**config.mk**
```make
export PLATFORM = asap7
export DESIGN_NAME = csel_adder_pipe
export DESIGN_NICKNAME = d
export VERILOG_FILES = /design/src/rtl/csel_adder_pipe.sv
export SDC_FILE = /design/constraint.sdc
export NUM_CORES = 1
export LEC_CHECK = 0
export BUFFER_PORTS_ARGS = -buffer_cell BUFx2_ASAP7_75t_R
export CAP_MARGIN = 10
export CORE_MARGIN = 0.75
export CORE_UTILIZATION = 30
export CORNER = TC
export DETAILED_ROUTE_END_ITERATION = 6
export SYNTH_ARGS = -nofsm -noshare
export SYNTH_HDL_FRONTEND = slang
export SYNTH_SLANG_ARGS = --single-unit
```
**constraint.sdc**
```tcl
# times in ps, capacitances in fF
create_clock -name clk -period 620 [get_ports clk]
set_input_delay 124 -clock clk [delete_from_list [all_inputs] [get_ports clk]]
set_output_delay 124 -clock clk [all_outputs]
set_load 2 [all_outputs]
```
**src/rtl/csel_adder_pipe.sv**
```systemverilog
// Pipelined carry-select adder/subtractor: the operand is split into STAGES chunks,
// each chunk being a chain of SEG-bit carry-select segments, with valid/ready flow control.
module csel_adder_pipe #(
  parameter int WIDTH  = 32,
  parameter int SEG    = 8,
  parameter int STAGES = 2
) (
  input  logic             clk,
  input  logic             rst_n,
  input  logic             in_valid,
  output logic             in_ready,
  input  logic [WIDTH-1:0] a,
  input  logic [WIDTH-1:0] b,
  input  logic             cin,
  input  logic             sub,
  output logic             out_valid,
  input  logic             out_ready,
  output logic [WIDTH-1:0] sum,
  output logic             cout,
  output logic             overflow,
  output logic             zero
);

  localparam int C    = WIDTH / STAGES;
  localparam int NSEG = C / SEG;
  localparam int L    = STAGES - 1;

  if (SEG < 1 || STAGES < 1 || STAGES > WIDTH / SEG || (WIDTH % (STAGES * SEG)) != 0) begin : g_bad_params
    $error("csel_adder_pipe: illegal WIDTH/SEG/STAGES combination");
  end

  // Segment 0 ripples from the real chunk carry; later segments pick a precomputed sum.
  function automatic logic [C:0] chunk_add(input logic [C-1:0] x, input logic [C-1:0] y,
                                           input logic ci);
    logic [C-1:0] s;
    logic         c;
    logic [SEG:0] r0;
    logic [SEG:0] r1;
    s = '0;
    c = ci;
    for (int i = 0; i < NSEG; i++) begin
      if (i == 0) begin
        r0 = {1'b0, x[i*SEG +: SEG]} + {1'b0, y[i*SEG +: SEG]} + {{SEG{1'b0}}, c};
        s[i*SEG +: SEG] = r0[SEG-1:0];
        c = r0[SEG];
      end else begin
        r0 = {1'b0, x[i*SEG +: SEG]} + {1'b0, y[i*SEG +: SEG]};
        r1 = {1'b0, x[i*SEG +: SEG]} + {1'b0, y[i*SEG +: SEG]} + {{SEG{1'b0}}, 1'b1};
        s[i*SEG +: SEG] = c ? r1[SEG-1:0] : r0[SEG-1:0];
        c = c ? r1[SEG] : r0[SEG];
      end
    end
    return {c, s};
  endfunction

  logic              advance;
  logic [STAGES-1:0] vld_p;
  logic [STAGES-1:0] v_nx;
  logic [STAGES-1:0] c_nx;
  logic [WIDTH-1:0]  a_p [STAGES];
  logic [WIDTH-1:0]  b_p [STAGES];
  logic [WIDTH-1:0]  s_p [STAGES];
  logic              c_p [STAGES];
  logic [WIDTH-1:0]  a_nx [STAGES];
  logic [WIDTH-1:0]  b_nx [STAGES];
  logic [WIDTH-1:0]  s_nx [STAGES];

  assign out_valid = vld_p[L];
  assign advance   = !out_valid || out_ready;
  assign in_ready  = advance;

  for (genvar k = 0; k < STAGES; k++) begin : g_chunk
    logic [WIDTH-1:0] ai;
    logic [WIDTH-1:0] bi;
    logic [WIDTH-1:0] si;
    logic [WIDTH-1:0] sk;
    logic             ci;
    logic [C:0]       r;

    // Stage k input: chunk 0 sees conditioned operands, later chunks see stage k-1.
    if (k == 0) begin : g_first
      assign ai      = a;
      assign bi      = sub ? ~b : b;
      assign ci      = sub | cin;
      assign si      = '0;
      assign v_nx[k] = in_valid;
    end else begin : g_next
      assign ai      = a_p[k-1];
      assign bi      = b_p[k-1];
      assign ci      = c_p[k-1];
      assign si      = s_p[k-1];
      assign v_nx[k] = vld_p[k-1];
    end

    assign r = chunk_add(ai[k*C +: C], bi[k*C +: C], ci);

    always_comb begin
      sk = si;
      sk[k*C +: C] = r[C-1:0];
    end

    assign a_nx[k] = ai;
    assign b_nx[k] = bi;
    assign s_nx[k] = sk;
    assign c_nx[k] = r[C];
  end

  // Stage registers: valid bits are reset, operand/partial-sum payload is not.
  always_ff @(posedge clk or negedge rst_n) begin
    if (!rst_n) begin
      vld_p <= '0;
    end else if (advance) begin
      vld_p <= v_nx;
    end
  end

  always_ff @(posedge clk) begin
    if (advance) begin
      for (int k = 0; k < L; k++) begin
        a_p[k] <= a_nx[k];
        b_p[k] <= b_nx[k];
        s_p[k] <= s_nx[k];
        c_p[k] <= c_nx[k];
      end
    end
  end

  // Output stage: a bubble advancing in leaves the previous result and flags untouched.
  always_ff @(posedge clk or negedge rst_n) begin
    if (!rst_n) begin
      sum      <= '0;
      cout     <= 1'b0;
      overflow <= 1'b0;
      zero     <= 1'b0;
    end else if (advance && v_nx[L]) begin
      sum      <= s_nx[L];
      cout     <= c_nx[L];
      overflow <= (a_nx[L][WIDTH-1] == b_nx[L][WIDTH-1]) &&
                  (s_nx[L][WIDTH-1] != a_nx[L][WIDTH-1]);
      zero     <= ~|s_nx[L];
    end
  end

endmodule

```
==> flow_summary.yaml <==
outcome:
  status: "finished, final reports clean"
power:
  ir_worst_vdd_mv: 1.33
  p_per_area_nw_per_um2: 7400
  power.leakage_nw: 67.4
  total_power_w: 0.000717
timing:
  worst_pin_slew_ps: 171
  slew_headroom_pct: 46.5
  timing.final.ws_setup_ps: 62.6
  maxSlewViolCount: 0
  finalSetupTns_ps: 0
  finClkSkew_ps: 4.83
  period_minus_slack_ps: 557
  hold_viol: 0
  post-route-period-util_pct: 89.9
  fmax_mhz: 1790
  setup-violations-final: 0
  rsz0062_at_grt: "false"
floorplanning:
  coreArea_um2: 276
  fp-row-count: 61
  io_pins: 107
  die_w_um: 18.3
  die_h_um: 18.3
  die_area_um2: 334
  start_util_pct: 30.7
routing:
  viasPerCell: 6.18
  vias: 5374
  route.m4.wl_um: 97
  wire_per_inst_um: 1.79
  wl_m3_um: 673
  postRouteAntennaNets: 0
  drc: 0
  first_iter_violations: 154
  wl_um: 1560
  wl_m2_um: 708
  firstDrtPassIters: 4
setup_path:
  crit_chain: "INVx1 > FAx1 > INVx1 > FAx1 > MAJx2 > OA221x2 > AO211x2 > AND2x2 > FAx1 > INVx1 > AND5x1 > AND5x1 > NAND2x1 > OR5x1 > OR5x1 > OAI21x1"
  critPathSlowestCell: "DFFHQNx1"
  end_kind: "flop"
  crit_type: "reg -> reg"
  crit_required_ps: 663
  critPathMaxStageDelay_ps: 59
  cp-start-kind: "flop"
  cp_max_fo: 4
  worst_ep_arrival_time_ps: 601
clock_network:
  root_buffer: "BUFx4"
  cts_buffers: 9
  cts_sinks: 86
  cts_tree: "built"
  ctsHoldBuffers: 0
  cts_buffer_depth: 2
  clk_pin_slew_ps: 23
  cts_setup_buffers: 0
  clk_latency_ps: 65
  htreeDepth: 3
  cts.repair.resized: 0
logic_synthesis:
  yosysWarningCount: 1
  synth_async_sr_flop_share_pct: 43.0
  ys_ff_latch: 86
  yosysSeqAreaShare_pct: 33.5
  netlist_instances: 618
  synthFlopType: "DFFHQNx1"
  ys_types: 42
  syn-cell-area_um2: 84.5
  syn_avg_cell_area_um2: 0.137
global_route:
  gr-total-overflow: 0
  grt_pass1_vias: 5057
  grt_start_max_net_pins: 64
  grt_use_total_pct: 5.71
  grt_pass1_wl_um: 2500
layout:
  nFillCells: 1389
  stdcell_count: 869
  fin_util_pct: 35.1
  final_nets: 824
  final_common_cell: "BUFx2"
  layout_common_cells: "109 x BUFx2, 74 x NAND2x1, 72 x INVx1"
  n_antenna_cell: 0
  area_growth_pct: 14.6
  drive_gt1_share_pct: 46.2
placement:
  dp.cells: 854
  hpwlAfterDp_um: 1260
  gp_congestion: 0.532
  pre_cts_ws_ps: 55.8
  portBuffers: 106
worst_hold_path:
  min_path_type: "reg -> reg"
run:
  max_cap_violations: 0
report_power, final:
group          internal, W  switching [W]  leakage, nW  total (W)
Clock            0.0000412      0.0000526         1.80  0.0000938
Combinational     0.000187       0.000157         47.5   0.000345
Sequential        0.000237      0.0000417         18.1   0.000278
Total             0.000465       0.000252         67.4   0.000717
worst paths after layout:
check | end | start | slack (ps) | cells past startpoint
worst min-delay path | c_p[0]$_DFFE_PP_ | c_p[0]$_DFFE_PP_ | 53 | 1
min in group asynchronous | sum[4]$_DFFE_PN0P_ | rst_n | 78 | 1
worst max register to register | zero$_DFFE_PN0P_ | c_p[0]$_DFFE_PP_ | 63 | 16
max in group asynchronous | sum[23]$_DFFE_PN0P_ | rst_n | 496 | 1
worst max-delay path | zero$_DFFE_PN0P_ | c_p[0]$_DFFE_PP_ | 63 | 16
worst min register to register | c_p[0]$_DFFE_PP_ | c_p[0]$_DFFE_PP_ | 53 | 1
per-stage QoR:
stage	area, µm²	hold slack [ps]
after global routing	96.9	56.2
after CTS	96.9	52.7
after floorplan	86.1	51.0
final	96.9	52.8
after detailed placement	95.3	52.8
after global placement	95.3	52.6
cell usage after synthesis (2+ instances only):
cell         number  share of area [%]
FAx1             11                2.7
AO211x2           2               0.55
OR2x2             7               0.72
AO221x1           5               0.86
AOI211x1          3               0.62
DFFHQNx1         49                 17
OR4x1             3               0.36
NAND3x1           2               0.38
OA21x2           59                7.1
INVx1            73                3.8
MAJx2            17                2.6
DFFASRHQNx1      37                 17
BUFx3             2               0.21
OAI21x1          15                2.1
AO31x2            3               0.83
BUFx2            27                2.3
AND2x2           21                2.2
NOR2x1           20                2.1
AND4x1            6               0.72
OA221x2           2               0.55
OR3x1            13                1.3
XOR2x2           45                8.5
AO22x1            2               0.31
OA22x2            4               0.69
NAND2x1          74                7.7
OAI22x1           2               0.34
AO21x1           28                2.9
AND3x1            8               0.83
XNOR2x2          42                8.0
OR5x1             3               0.41
AOI21x1           6               0.83
BUFx6f            2               0.34
OA211x2          13                1.8
AND5x1            4               0.55
critical path: cells and delay by family, from the launching register on:
kind | cells | cell delay (ps)
flip-flops | 1 | 59
AO/OA/AOI/OAI | 3 | 74
AND/OR/NAND/NOR | 6 | 215
adder cells (fa/ha/maj) | 4 | 135
buffers and inverters | 3 | 53
final cells by class:
cell class / count / area (µm²) / share of cell area, %
clock buffers: 14 / 1.46 / 1.51
clock inverters: 1 / 0.0729 / 0.0753
inverters: 73 / 3.22 / 3.33
multi-input cells: 426 / 50.4 / 52.1
flip-flops and latches: 86 / 28.3 / 29.2
well taps: 122 / 3.56 / 3.67
tie cells: 37 / 1.62 / 1.67
repair buffers: 110 / 8.19 / 8.46
state kept, by name, summed over array words and instances, names as in the netlist:
name	cells
a_p	16
zero	1
s_p	16
overflow	1
b_p	16
cout	1
sum	32
vld_p	2
c_p	1
logic make-up (layout without fill, tap and decap cells):
family          after synthesis  count (layout)  synth area share (%)
simple gates                163             163                  17.6
buf+inv                     105             198                  6.80
flops                        86              86                  33.5
compound gates              148             148                  20.3
other cells                   1              37                0.0517
fa+ha+maj                    28              28                  5.29
xor+xnor                     87              87                  16.5
routing by layer:
| layer | vias up | share of wire, % | track usage, % |
|---|---|---|---|
| M5 | 0 | 5.0 | 2.43 |
| M4 | 74 | 6.2 | 2.04 |
| M6 | 0 | 0 | 0 |
| M3 | 197 | 43 | 9.89 |
| M1 | 2217 | - | - |
| M2 | 2886 | 45 | 14.0 |
| M7 | - | 0 | 0 |
Power figures use the tool's default switching activity.
